[src/rtl/glbl_pkg.sv]
// ============================================================================
// Module  : glbl_pkg
// Brief   : Shared startup-controller types, JTAG tie-off and phase helpers.
// Revision: 1.0
// ============================================================================
`default_nettype none

package glbl_pkg;

    typedef enum logic [2:0] {
        RESET     = 3'd0,
        ROC       = 3'd1,
        TOC       = 3'd2,
        WAIT_LOCK = 3'd3,
        RUN       = 3'd4
    } state_t;

    localparam logic [8:0] JTAG_TIEOFF = 9'h000;

    // GSR/PRLD are only held while reset-on-configuration is in progress.
    function automatic logic gsr_high(input state_t s);
        return (s == RESET) || (s == ROC);
    endfunction

    function automatic logic gts_high(input state_t s);
        return (s == RESET) || (s == ROC) || (s == TOC);
    endfunction

endpackage

`default_nettype wire

[src/rtl/glbl_ctrl_sync_2ff.sv]
// ============================================================================
// Module  : sync_2ff
// Brief   : Two-flop synchronizer for a single asynchronous level, reset to 0.
// Revision: 1.0
// ============================================================================
`default_nettype none

module sync_2ff (
    input  logic tb_clk,
    input  logic rstb,
    input  logic i_d,
    output logic o_q
);

    logic r_meta;
    logic r_q;

    always_ff @(posedge tb_clk) begin
        if (rstb) begin
            r_meta <= 1'b0;
            r_q    <= 1'b0;
        end else begin
            r_meta <= i_d;
            r_q    <= r_meta;
        end
    end

    assign o_q = r_q;

endmodule

`default_nettype wire

[src/rtl/glbl_ctrl.sv]
// ============================================================================
// Module  : glbl_ctrl
// Brief   : Global startup controller sequencing GSR/PRLD, GTS and PLL lock.
// Revision: 1.0
// ============================================================================
`default_nettype none

module glbl_ctrl
    import glbl_pkg::*;
#(
    parameter int ROC_CYCLES = 10,
    parameter int TOC_CYCLES = 0,
    parameter int LOCK_WAIT  = 1,
    parameter int CNT_W      = 16
) (
    input  logic       tb_clk,
    input  logic       rstb,
    input  logic       pll_locked_i,
    output logic       gsr_o,
    output logic       prld_o,
    output logic       gts_o,
    output logic       pll_lockg_o,
    output logic       startup_done_o,
    output logic [8:0] jtag_ctl_o
);

    // Zero-length phases are folded away at elaboration time.
    localparam state_t c_AFTER_ROC   = (TOC_CYCLES == 0) ? WAIT_LOCK : TOC;
    localparam state_t c_AFTER_RESET = (ROC_CYCLES == 0) ? c_AFTER_ROC : ROC;

    localparam logic [CNT_W:0] c_ROC_LIM = (CNT_W+1)'(ROC_CYCLES);
    localparam logic [CNT_W:0] c_TOC_LIM = (CNT_W+1)'(TOC_CYCLES);
    localparam logic [CNT_W:0] c_ONE     = (CNT_W+1)'(1);

    state_t           r_state;
    logic [CNT_W-1:0] r_cnt;
    logic             r_gsr;
    logic             r_gts;
    logic             r_done;

    logic             w_lockg;
    logic [CNT_W-1:0] w_cnt_nxt;
    logic             w_roc_end;
    logic             w_toc_end;
    logic             w_lock_ok;

    sync_2ff u_lock_sync (
        .tb_clk (tb_clk),
        .rstb   (rstb),
        .i_d    (pll_locked_i),
        .o_q    (w_lockg)
    );

    // The counter value before an edge is the number of completed phase cycles minus one.
    assign w_cnt_nxt = (&r_cnt) ? r_cnt : (r_cnt + CNT_W'(1));
    assign w_roc_end = ({1'b0, r_cnt} + c_ONE) >= c_ROC_LIM;
    assign w_toc_end = ({1'b0, r_cnt} + c_ONE) >= c_TOC_LIM;
    assign w_lock_ok = w_lockg || (LOCK_WAIT == 0);

    always_ff @(posedge tb_clk) begin
        if (rstb) begin
            r_state <= RESET;
            r_cnt   <= '0;
            r_gsr   <= 1'b1;
            r_gts   <= 1'b1;
            r_done  <= 1'b0;
        end else begin
            case (r_state)
                RESET: begin
                    r_state <= c_AFTER_RESET;
                    r_cnt   <= '0;
                    r_gsr   <= gsr_high(c_AFTER_RESET);
                    r_gts   <= gts_high(c_AFTER_RESET);
                end
                ROC: begin
                    if (w_roc_end) begin
                        r_state <= c_AFTER_ROC;
                        r_cnt   <= '0;
                        r_gsr   <= 1'b0;
                        r_gts   <= gts_high(c_AFTER_ROC);
                    end else begin
                        r_cnt   <= w_cnt_nxt;
                    end
                end
                TOC: begin
                    if (w_toc_end) begin
                        r_state <= WAIT_LOCK;
                        r_cnt   <= '0;
                        r_gts   <= 1'b0;
                    end else begin
                        r_cnt   <= w_cnt_nxt;
                    end
                end
                WAIT_LOCK: begin
                    if (w_lock_ok) begin
                        r_state <= RUN;
                        r_done  <= 1'b1;
                    end
                end
                RUN: begin
                    r_done  <= 1'b1;
                end
                default: begin
                    r_state <= RESET;
                    r_cnt   <= '0;
                    r_gsr   <= 1'b1;
                    r_gts   <= 1'b1;
                    r_done  <= 1'b0;
                end
            endcase
        end
    end

    assign gsr_o          = r_gsr;
    assign prld_o         = r_gsr;
    assign gts_o          = r_gts;
    assign pll_lockg_o    = w_lockg;
    assign startup_done_o = r_done;
    assign jtag_ctl_o     = JTAG_TIEOFF;

endmodule

`default_nettype wire

[config.mk]
export PLATFORM = asap7
export DESIGN_NAME = glbl_ctrl
export DESIGN_NICKNAME = d
export VERILOG_FILES = /design/src/rtl/glbl_pkg.sv /design/src/rtl/glbl_ctrl_sync_2ff.sv /design/src/rtl/glbl_ctrl.sv
export SDC_FILE = /design/constraint.sdc
export NUM_CORES = 1
export LEC_CHECK = 0
export BUFFER_PORTS_ARGS = -buffer_cell BUFx4_ASAP7_75t_R
export CAP_MARGIN = 0
export CORE_MARGIN = 1
export CORE_UTILIZATION = 45
export CORNER = BC
export CTS_CLUSTER_DIAMETER = 30
export DETAILED_ROUTE_END_ITERATION = 16
export PLACE_DENSITY = 0.78
export SYNTH_ARGS = -nofsm -noshare
export SYNTH_HDL_FRONTEND = slang
export SYNTH_SLANG_ARGS = --single-unit
[constraint.sdc]
# times in ps, capacitances in fF
create_clock -name tb_clk -period 180 [get_ports tb_clk]
set_clock_uncertainty 15 [all_clocks]
set_input_delay 36 -clock tb_clk [delete_from_list [all_inputs] [get_ports tb_clk]]
set_output_delay 36 -clock tb_clk [all_outputs]
set_load 2 [all_outputs]
==> impl.org, run 1 <==
** Run status
- The run finished with clean final reports.

** Synth
- Yosys warns :: 1
- Main combinational cell family by area after synthesis :: simple AND/OR/NAND/NOR gates
- By count the netlist is led by DFFHQNx1 (12), BUFx2 (10), INVx1 (7).
- Synthesized area divided by synthesized cell count :: 0.1268 um^2
- Async set or reset register ratio after synthesis :: 0%
- After synthesis, the largest area contributor takes up 37.80% of total cell area.
- Top-count cell post-synth :: DFFHQNx1
- For this run, the register share of the synthesized area comes to 37.80%.
- Number of register bits inferred by synthesis :: 12
- DFFHQNx1 takes more of the synthesized area than any other cell.
- The synthesized netlist contains 27 unique library cells.
- Share of synthesized cell area in and, or, nand and nor gates :: 31.65%
- Of the total synthesized cell area, the portion taken by full adders, half adders and majority gates is 0%.
- Post-synthesis share of cell area spent on xor and xnor gates :: 3.622%
- In the post-synthesis netlist, the biggest area contributors are DFFHQNx1 (38%), BUFx2 (7.9%), OR4x1 (4.4%).
- In the synthesized netlist the dominant register cell turns out to be DFFHQNx1.
- Gate count after technology mapping :: 73
- Area of the mapped netlist :: 9.258 um^2
- Compound-gate portion of the synthesized area :: 11.34%

** Timing
- The number of pins with negative max-slew slack in the final report came to 0.
- For the pin with the worst max-slew slack, the measured transition is 49.87 ps.
- Maximum clock frequency :: 5668 MHz
- The worst path uses 98.02% of the clock period.
- Final-layout worst hold slack :: 2.389 ps
- Measured against its own limit, the worst slew margin works out to 84.42%.
- Setup violations remaining at the end of the flow were counted as 0.
- Final critical delay including setup and external delays :: 176.4 ps
- Final count of hold timing violations :: 0
- Final worst setup slack :: 3.570 ps

** Finish
- In the final layout, the multi-input gates occupy 4.316 um^2.
- Registers take 3.514 um^2.
- The repair_antennas step left the layout with diodes totalling 0.
- Fill count :: 106
- After the last flow step, the layout net total stands at 94.
- The count of cells in the finished layout, fillers not included, comes to 122.
- Share of post-route cells with drive strength above 1 :: 42.22%
- Compared with the post-synthesis result, the final layout area differs by 24.41%.

** Global route
- Via count of the first global-routing pass :: 625
- Entering global routing, the biggest net connects 10 pins.
- After global routing the overflow that remains totals 0.
- Wire length of the first global-routing pass :: 256 um
- Overall routing resource usage :: 4.885%

** Setup path
- Tracing the worst setup path back leads to its startpoint at r_state[2].
- Data arrival, critical path :: 185 ps
- Cell depth of the worst flop-to-flop path :: 6
- Worst setup slack for register-to-register paths :: 4 ps
- The critical path is of the reg2reg type.
- At the worst endpoint, the required time is 189 ps.
- The endpoint identified for the worst register-to-register timing path is startup_done_o.
- Of all nets on the critical path, the largest fanout is 7.
- The critical path ends at startup_done_o.
- Start of the worst register-to-register path :: r_state[2]
- Crit end category :: register
- Kind of start point of the critical path :: register

** Pwr
- In this run the static leakage power is 7.575 nW.
- Across the VDD grid, the largest voltage drop is 13.82 mV.
- Total power density per cell area :: 45820 nW/um^2

** Clock tree
- Clock-pin slew of the registers on the worst-case setup and hold paths :: 17 ps
- The clock drives 12 sinks.
- Number of clock buffers inserted by TritonCTS :: 3
- Root Buffer :: BUFx2
- Maximum count of clock buffers along a single path :: 2
- For the worst-skew pair, the clock arrives at the later sink with an insertion delay of 31 ps.
- CTS built an H-tree with a depth of 1.
- TritonCTS built the clock tree.

** Routing
- Total routed wirelength :: 153 um
- In this run, the number of DRC markers left after iteration 0 of detailed routing was 7.
- Post-route antenna net violation count :: 0
- The first detailed-routing pass took 2 iterations.
- Dividing the detail-routed wire length by the instance count gives 1.254 um.
- In the routed layout, each cell is associated on average with a via count of 5.197.
- Via count of the routed design :: 634
- After detailed routing, the number of remaining DRC violations is 0.

** Placed design
- Final HPWL DP :: 121.4 um
- Pre-CTS setup slack :: -5.057 ps
- After detailed placement, the design holds a cell count of 117.
- I/O Buffers :: 7
- At the end of routability-driven placement, the weighted congestion stood at 0.4736.

** Die
- The total area inside the core boundary comes to 19.36 um^2.
- Number of rows created at floorplan :: 16
- Horizontal die dimension :: 6.535 um
- The initial utilization of the core area, before any placement, comes to 47.82%.
- The floorplan step defined a die boundary enclosing 42.71 um^2.
- The die is 6.535 um tall.
- Top Ports :: 17

** Hold path
- The tightest min-delay check is of the in2reg type.

** Run
- The tool flagged a number of max-cap violations equal to 0.
worst min-delay path by stage:
| stage | from | to | slack [ps] | depth (start not counted) |
|---|---|---|---|---|
| floorplan | rstb | u_lock_sync.o_q | 16 | 1 |
| CTS | rstb | u_lock_sync.o_q | 1 | 2 |
| detailed placement | u_lock_sync.r_meta | u_lock_sync.o_q | 18 | 1 |
| finish | rstb | u_lock_sync.o_q | 2 | 2 |
| global placement | u_lock_sync.r_meta | u_lock_sync.o_q | 18 | 1 |
| global route | rstb | u_lock_sync.o_q | 0.6 | 2 |
worst max-delay path, cell delays in order (launching register included):
cell      delay, ps
DFFHQNx1         54
INVx3            10
AND3x2           30
BUFx3            17
AOI21x1           6
OR4x1            30
OAI21x1           7
per-layer routing:
layer | part of all wire [%] | GRT usage (%) | wire, um | vias up
M7 | 0 | 0 | 0 | -
M6 | 0 | 0 | 0 | 0
M5 | 4.6 | 1.947 | 7 | 0
M4 | 10 | 3.700 | 16 | 14
M3 | 47 | 9.502 | 72 | 38
M2 | 37 | 8.855 | 56 | 321
M1 | - | - | - | 261
cell type report:
| type | count | share of cell area [%] |
|---|---|---|
| sequential | 12 | 30.51 |
| tap | 32 | 8.101 |
| inverter | 8 | 3.291 |
| multi-input combinational | 40 | 37.47 |
| clock buffer | 4 | 2.911 |
| timing repair buffer | 17 | 14.30 |
| tie | 9 | 3.418 |
where the power goes:
group          switching, mW  internal [mW]  leakage, nW
combinational          0.134          0.147         5.43
sequential            0.0239          0.151         1.92
clock                 0.0359         0.0358        0.217
state kept, by name, indices dropped and copies added (netlist names):
| signal | flops |
|---|---|
| u_lock_sync.o_q | 1 |
| u_lock_sync.r_meta | 1 |
| r_cnt | 4 |
| r_state | 3 |
| gts_o | 1 |
| startup_done_o | 1 |
| gsr_o | 1 |
logic make-up after synthesis:
| family | Yosys count |
|---|---|
| flip-flops | 12 |
| other | 1 |
| buffers and inverters | 20 |
| AO/OA/AOI/OAI | 8 |
| XOR/XNOR | 2 |
| AND/OR/NAND/NOR | 30 |
cell usage in the layout, fill, tap and decap left out, types with 3 or more instances in the layout:
cell	n
DFFHQNx1	11
TIELOx1	9
BUFx3	9
INVx1	7
BUFx4	7
OR4x1	4
NAND2x1	4
AND4x1	3
NOR2x1	3
AND2x2	3
BUFx2	3
metrics by stage:
stage | TNS, ps | total power, mW | instance area (um^2) | util, %
CTS | 0 | 0.5247 | 11.43 | 59.04
global placement | -1.521 | 0.4494 | 11.08 | 57.23
floorplan | 0 | 0.3940 | 9.608 | -
finish | 0 | 0.5277 | 11.52 | 59.49
detailed placement | -5.969 | 0.4539 | 11.08 | 57.23
global route | -0.3160 | 0.5433 | 11.52 | 59.49
timing repair:
item	in CTS	in global routing
setup buffers	0	1
gates resized for setup	1	0
setup endpoints to repair	1	1
hold buffers	0	0
Note: power is estimated with default switching activity, not from simulation.
==> inputs of run 2 (changes only) <==
==> constraint.sdc (replaced) <==
# times in ps, capacitances in fF
create_clock -name tb_clk -period 180 [get_ports tb_clk]
set_clock_uncertainty 15 [all_clocks]
set_input_delay 18 -clock tb_clk [delete_from_list [all_inputs] [get_ports tb_clk]]
set_output_delay 18 -clock tb_clk [all_outputs]
set_load 2 [all_outputs]
==> run 2 against run 1 <==
  * Cell count rose by 3.3%
  * Wire length rose by 5.2%
  * Count of clock-buffer cells in the layout did not move
  * Global-route usage rose by 0.070 points
  * Die area did not move
  * Worst hold slack improved by 2.6 ps
  * Sequential power barely moved
  * Via count rose by 2.4%
  * Combinational power barely moved
  * Non-clock buffer count rose by 4
  * Total power rose by 0.31%
  * Sequential share of layout area fell by 0.75 points
  * Critical endpoint is now r_cnt[3]
==> impl.org, run 2 (same netlist as run 1, synthesis figures left out) <==
** Clock tree
- Counting along the longest clock path gives a buffer depth of 2.
- The root buffer cell chosen for the clock tree is BUFx2.
- Clock latency on the worst-skew pair, taken at its later pin, is 31 ps.
- Clock-pin slew of the registers on the worst-case setup and hold paths :: 17 ps
- The clock drives 12 sinks.
- TritonCTS built the clock tree.
- H-tree levels :: 1
- Number of clock buffers inserted by TritonCTS :: 3

** Finish
- At the end of the flow the core is filled with cells to 60.99%.
- The largest registers in the layout are r_cnt: 4 flops, r_state: 3 flops.
- Register with the most flip-flops :: r_cnt
- The register with the most flip-flops in the layout has 4 of them.
- The layout has 106 filler cells.
- The repair_antennas step left the layout with diodes totalling 0.
- Area Overhead vs Synth :: 27.56%
- Most common cell after layout, fill and taps aside :: DFFHQNx1
- Share of post-route cells with drive strength above 1 :: 44.68%
- Commonest cells after routing, fill and taps aside :: DFFHQNx1 (11), TIELOx1 (9), BUFx3 (9)
- Final #Nets :: 98

** Pwr
- Per report_power, the clock group accounts for 13.4% of the total.
- Total power of the final layout :: 0.5294 mW
- Internal power component :: 0.3353 mW
- The analysis attributes to net switching a power of 0.1941 mW.
- Dividing total power by cell area gives a power density of 44830 nW/um^2.
- Worst ir drop on vdd :: 14.31 mV
- Switching share of power :: 36.66%
- P_leak :: 7.749 nW
- Combinational cells account for 53.6% of the total power.
- Registers are responsible for 33.0% of the overall power.

** Setup path
- Kind of start point of the critical path :: register
- Largest fanout on the critical path :: 5
- Crit end category :: register
- Setup Crit Path Kind :: reg2reg
- Worst endpoint required time :: 190 ps
- STA puts the critical path data arrival time at 186 ps.

** Routing
- Number of detailed-routing iterations run before antenna repair :: 2
- Wires add up to 161 um.
- Total M3 wirelength after detailed routing :: 75 um
- Number of DRC markers in iteration 0 :: 13
- The detail route stage leaves a number of antenna-violating nets equal to 0.
- Via count of the routed design :: 649
- After detailed routing, the average wire length per cell comes to 1.278 um.
- The detailed router put a total of 57 um of wire on M2.
- Top routing layer in use :: M5
- The routed design uses 19 um of M4 wire.
- Mean number of vias per cell :: 5.151
- For this run, design rule violations remaining after detail routing come to 0.

** Timing
- Measured against its own limit, the worst slew margin works out to 84.00%.
- The number of hold violations in the final report came to 0.
- Summed over all failing endpoints, the final setup total negative slack is 0 ps.
- Least-Margin Pin Slew :: 51.18 ps
- RSZ-0062 raised after global routing :: no
- Final-layout worst hold slack :: 4.952 ps
- Setup violations remaining at the end of the flow were counted as 0.
- Max Transition Viols Final :: 0
- Final critical delay including setup and external delays :: 176.4 ps
- Maximum clock frequency :: 5669 MHz
- Period utilisation layout :: 98.00%

** Die
- For this configuration, the core starts out at a cell density of 47.82%.
- Area of the die :: 42.71 um^2
- Area of the placeable core :: 19.36 um^2
- Number of rows created at floorplan :: 16
- Horizontal die dimension :: 6.535 um
- Measured along the y axis, the die boundary spans 6.535 um.
- 17 I/O pins were placed.

** Global route
- Overall routing resource usage :: 4.955%
- Largest net degree at the start of global routing :: 10
- Overflow after GRT :: 0
- Wire length of the first global-routing pass :: 259 um
- The number of global-route vias before repair was 651.

** Run status
- Outcome :: completed

** Run
- Max-cap violations in this run came to 0.

** Placed design
- The count of buffers added on input and output ports is 7.
- GP Congestion :: 0.4736
- Final HPWL DP :: 121.4 um

** Hold path
- Type of the worst min-delay path :: in2reg
==> run 2: cell count changes in the layout (fill, tap and decap cells not counted), sizes merged <==
| cell | previous run | this run |
|---|---|---|
| BUF | 21 | 25 |
==> run 2: layer usage <==
metal  track usage, %  up-vias
M3              9.653       34
M6                  0        0
M5              1.947        0
M1                  -      269
M7                  0        -
M2              9.034      332
M4              3.700       14
==> run 2: area by class of cell <==
type                            instances  area (um^2)  area share, %
Clock buffer                            4       0.3353          2.840
Inverter                                8       0.3791          3.210
Multi-Input combinational cell         40        4.316          36.54
Sequential cell                        12        3.514          29.75
Tap cell                               32       0.9331          7.901
Tie cell                                9       0.3937          3.333
Timing Repair Buffer                   21        1.939          16.42
==> run 2: power by group through the flow <==
| stage | clock [mW] | sequential, mW | combinational, mW |
|---|---|---|---|
| 4_1_cts | 0.0727 | 0.176 | 0.278 |
| 6_report | 0.0711 | 0.175 | 0.284 |
| 3_3_place_gp | 0 | 0.178 | 0.271 |
| 2_1_floorplan | 0 | 0.178 | 0.216 |
| 3_5_place_dp | 0 | 0.179 | 0.275 |
| 5_1_grt | 0.0751 | 0.176 | 0.294 |
==> run 2: stage by stage <==
step           area [um^2]  cells  setup slack (ps)
2_1_floorplan        9.608     81             1.035
3_3_place_gp         11.08    117            -1.521
3_5_place_dp         11.08    117            -5.057
4_1_cts              11.72    125            0.6086
5_1_grt              11.81    126            0.1687
6_report             11.81    126             3.592
==> run 2: path summary, 6_finish.rpt <==
kind | from | slack, ps | depth (start not counted) | to
max reg2reg | r_state[0] | 4 | 5 | r_cnt[3]
max | r_state[0] | 4 | 5 | r_cnt[3]
min | rstb | 5 | 3 | gsr_o
min reg2reg | u_lock_sync.r_meta | 18 | 1 | u_lock_sync.o_q
==> run 2: worst max-delay path: stages (launching register included) <==
cell and delay, ps:
DFFHQNx2 48, INVx1 15, AND3x1 28, OR5x1 26, XOR2x1 17, AND3x2 20
==> run 2: timing repair <==
item                       4_1_cts  5_1_grt
hold endpoints to repair         4        0
hold buffers                     4        0
setup buffers                    0        1
setup endpoints to repair        1        1
gates cloned                     0        0
gates resized for setup          1        0
==> inputs of run 3 (changes only) <==
ABC_AREA = 1   (was default)
CORE_ASPECT_RATIO = 0.75   (was default)
CORE_UTILIZATION = 47   (was 45)
PLACE_DENSITY = 0.79   (was 0.78)
==> run 3 against run 2 <==
  * Cell count up 21%
  * Core utilization is 0.096 points higher
  * Die area is 12% higher
  * Sequential cell count did not move
  * Sequential power decreased by 31%
  * Design area grew 18%
  * Worst hold slack got worse by 3.0 ps
  * Largest cell class unchanged
  * First-iteration DRC count down 46%
==> impl.org, run 3 <==
** Run status
- The run finished with clean final reports.

** Clock tree
- The later pin in the worst-skew pair is clocked with a latency of 31 ps.
- Maximum count of clock buffers along a single path :: 2
- TritonCTS built the clock tree.
- After clock tree synthesis, the clock-pin slew on the worst setup and hold paths is 18 ps.
- Clock tree synthesis found a total of 12 sinks.
- The tree is rooted in a BUFx2.
- CTS built an H-tree with a depth of 1.
- Number of clock buffers inserted by TritonCTS :: 3

** Synth
- Summing the areas of all fa, ha and maj instances in the mapped netlist gives 0% of the synthesized area.
- In this run the cell area of the synthesized design comes to 11.27 um^2.
- Counting flops and latches in the post-synthesis netlist gives 12.
- Of the post-synthesis cell area, the dominant cell type holds 31.05%.
- Top area cells in the synthesized netlist :: DFFHQNx1 (31%), NAND2x1 (10%), AOI21x1 (8.3%)
- Compound-gate portion of the synthesized area :: 15.78%
- Of the synthesized area, sequential elements account for 31.05%.
- Synthesized area divided by synthesized cell count :: 0.1127 um^2
- Post-synth top cells :: INVx1 (16), NAND2x1 (13), DFFHQNx1 (12)
- Async set or reset register ratio after synthesis :: 0%
- Post-synthesis share of cell area spent on xor and xnor gates :: 2.975%
- Among all flip-flop cells after synthesis, the most frequent one is DFFHQNx1.
- Count of unique library cells instantiated by Yosys :: 22
- Main combinational cell family by area after synthesis :: simple AND/OR/NAND/NOR gates
- The synthesized design spends more area on one cell type than any other, namely DFFHQNx1.
- In the synthesized netlist, the number of instances is 100.
- For this run, the number of Yosys warnings is 1.
- Yosys instantiated no cell more often than INVx1.
- Of the total synthesized cell area, the portion taken by AND, OR, NAND and NOR gates is 31.69%.

** Setup path
- For this run, the slowest stage of the critical path takes 53 ps.
- Together, buffers and inverters on the worst path number 1.
- CP Launch Point :: r_cnt[0]
- Worst setup slack for register-to-register paths :: 2 ps
- Setup Crit Path Kind :: reg2reg
- Among the stages of the critical path, the cell type that occurs most often is AOI21x1.
- In this run the critical register-to-register path is launched from r_cnt[0].
- At the worst endpoint, the required time is 187 ps.
- Reg2reg end :: r_cnt[2]
- The critical path crosses 7 cells after its start point.
- End point of the critical path :: r_cnt[2]
- The worst setup path is launched from a register.
- Measured in cells, the most critical reg-to-reg path has a length of 7.
- Crit end category :: register
- Top delay family on crit path :: flip-flops
- Data on the critical path arrives at its endpoint at 185 ps.
- Cells along the critical path :: NOR2x2, NAND2x2, NAND2x1, AOI21x1, BUFx3, NAND3x1, AOI21x1
- Of all nets on the critical path, the largest fanout is 5.
- Critical-path cell with the highest stage delay :: DFFHQNx2

** Routing
- After the first detailed-routing iteration, the DRC count stood at 7.
- The routed design has 179 um of wire.
- Once detail routing completed, the nets flagged for antenna violations numbered 0.
- Number of detailed-routing iterations run before antenna repair :: 2
- Dividing the detail-routed via count by the number of cells gives 5.066.
- Drc violations :: 0
- After detailed routing, the average wire length per cell comes to 1.178 um.
- The routed layout has 770 vias.

** Timing
- Period utilisation layout :: 99.13%
- The worst path meets setup with 1.573 ps of slack.
- The number of hold violations in the final report came to 0.
- Setup violations remaining at the end of the flow were counted as 0.
- Final critical delay including setup and external delays :: 178.4 ps
- Least-Margin Pin Slew :: 33.57 ps
- In this run the tightest slew margin relative to its limit is 89.51%.
- RSZ-0062 raised after global routing :: yes
- For this run, the top clock speed supported by timing is 5605 MHz.
- The number of pins with negative max-slew slack in the final report is 0.

** Finish
- The net count of the finished layout is 126.
- Area Overhead vs Synth :: 23.29%
- In the final layout, the registers with the most flip-flops are r_cnt: 4 flops, r_state: 3 flops.
- Final Non-Filler Cells :: 152
- Commonest cells after routing, fill and taps aside :: INVx1 (16), NAND2x1 (13), DFFHQNx1 (11), BUFx3 (11), NOR2x1 (10)
- Cells with a size suffix above 1 make up 33.61% of the layout.
- After filler insertion, the fill cell instance count of the layout stands at 136.
- Summing all non-filler instances in the final layout gives an area of 13.89 um^2.
- Most common cell after layout, fill and taps aside :: INVx1
- 0 antenna diodes ended up in the layout.
- Counting flops per register, the top entry is r_cnt.
- The register with the most flip-flops in the layout has 4 of them.

** Global route
- The number of global-route vias before repair came to 720.
- Overall routing resource usage :: 5.169%
- Summed over all layers, the global routing overflow is 0.
- Wire length of the first global-routing pass :: 297 um
- Largest net degree at the start of global routing :: 8

** Die
- Area of the die :: 47.77 um^2
- 17 I/O pins were placed.
- For this configuration, the core starts out at a cell density of 49.55%.
- Horizontal die dimension :: 7.654 um
- Number of rows created at floorplan :: 15
- In this run the vertical extent of the chip is 6.241 um.
- In this run the standard cell core region covers 22.74 um^2.

** Run
- Across the run, the number of max-cap violations was 0.

** Placed design
- I/O Buffers :: 7
- Once detailed placement completed, the half-perimeter wirelength came to 144.5 um.
- Pre-CTS setup slack :: -10.02 ps
- Cell total after placement :: 142
- Post-detailed-placement cell area :: 13.08 um^2
- The congestion estimate from routability-driven global placement came to 0.4917.

** Pwr
- For this design the static power due to leakage is 9.278 nW.
- Total power density per cell area :: 20730 nW/um^2
- The worst-case IR drop observed on VDD is 6.833 mV.

** Hold path
- Type of the worst min-delay path :: in2reg
## run 3: cell types whose count changed in the layout (fill, tap and decap cells not counted), sizes merged, moves of 2 or more
cell   change
OR3        -3
NAND2     +10
AOI21      +7
INV       +10
OAI21      +3
AND2       +2
BUF        +3
NOR2       +9
OR4        -4
AND4       -5
AO21       +3
OA21       -2
OR2        -2
## run 3: routing by layer
metal | global-route usage, % | up-vias | wire [um]
M2 | 10.02 | 398 | 69
M1 | - | 322 | -
M5 | 2.019 | 0 | 7
M7 | 0 | - | 0
M3 | 10.14 | 37 | 85
M6 | 0 | 0 | 0
M4 | 3.206 | 13 | 16
## run 3: logic make-up (layout without fill, tap and decap cells)
group                     count (synthesis)  after routing
xor gates and xnor gates                  2              2
other                                     1              9
buffers and inverters                    32             46
DFF                                      12             12
and+or+nand+nor                          37             37
AOI/OAI and AO/OA                        16             16
## run 3: worst min path at each step
stage,to,startpoint,slack [ps],depth (start not counted)
after floorplan,u_lock_sync.r_meta,pll_locked_i,5,1
after global placement,u_lock_sync.o_q,u_lock_sync.r_meta,18,1
after detailed placement,u_lock_sync.o_q,u_lock_sync.r_meta,18,1
after CTS,gts_o,rstb,2,4
after global routing,gts_o,rstb,1,4
final,gts_o,rstb,2,4
## run 3: what timing repair did
item | in CTS | in global routing
gates resized for setup | 1 | 0
setup endpoints to repair | 5 | 6
hold endpoints to repair | 8 | 0
setup buffers | 0 | 2
hold buffers | 4 | 0
pin swaps | 0 | 5
## run 3: worst register-to-register path: stages (launching register included)
cell and delay, ps:
DFFHQNx2 53, NOR2x2 18, NAND2x2 16, NAND2x1 12, AOI21x1 21, BUFx3 19
NAND3x1 7, AOI21x1 9
## run 3: report_power, final
part           internal [mW]  leakage [nW]  switching (mW)
clock                 0.0358         0.217          0.0363
sequential             0.114          1.94         0.00740
combinational         0.0438          7.12          0.0512
total                  0.193          9.28          0.0949
## run 3: cell type report
class                   instances  area, um^2  share of cell area [%]
well taps                      30      0.8748                   6.296
tie cells                       9      0.3937                   2.833
repair buffers                 24       2.260                   16.26
multi-input cells              55       5.686                   40.92
clock buffers                   4      0.3353                   2.413
flip-flops and latches         12       3.514                   25.29
inverters                      18      0.8311                   5.981
## run 3: per-stage QoR
step	utilization [%]	hold slack, ps	TNS (ps)	total power [mW]
after floorplan	-	5.153	0	0.2000
after global placement	57.50	18.20	-23.64	0.2146
after detailed placement	57.50	18.34	-40.57	0.2157
after CTS	60.32	2.485	0	0.2875
after global routing	61.09	1.357	-16.76	0.2978
final	61.09	1.963	0	0.2881
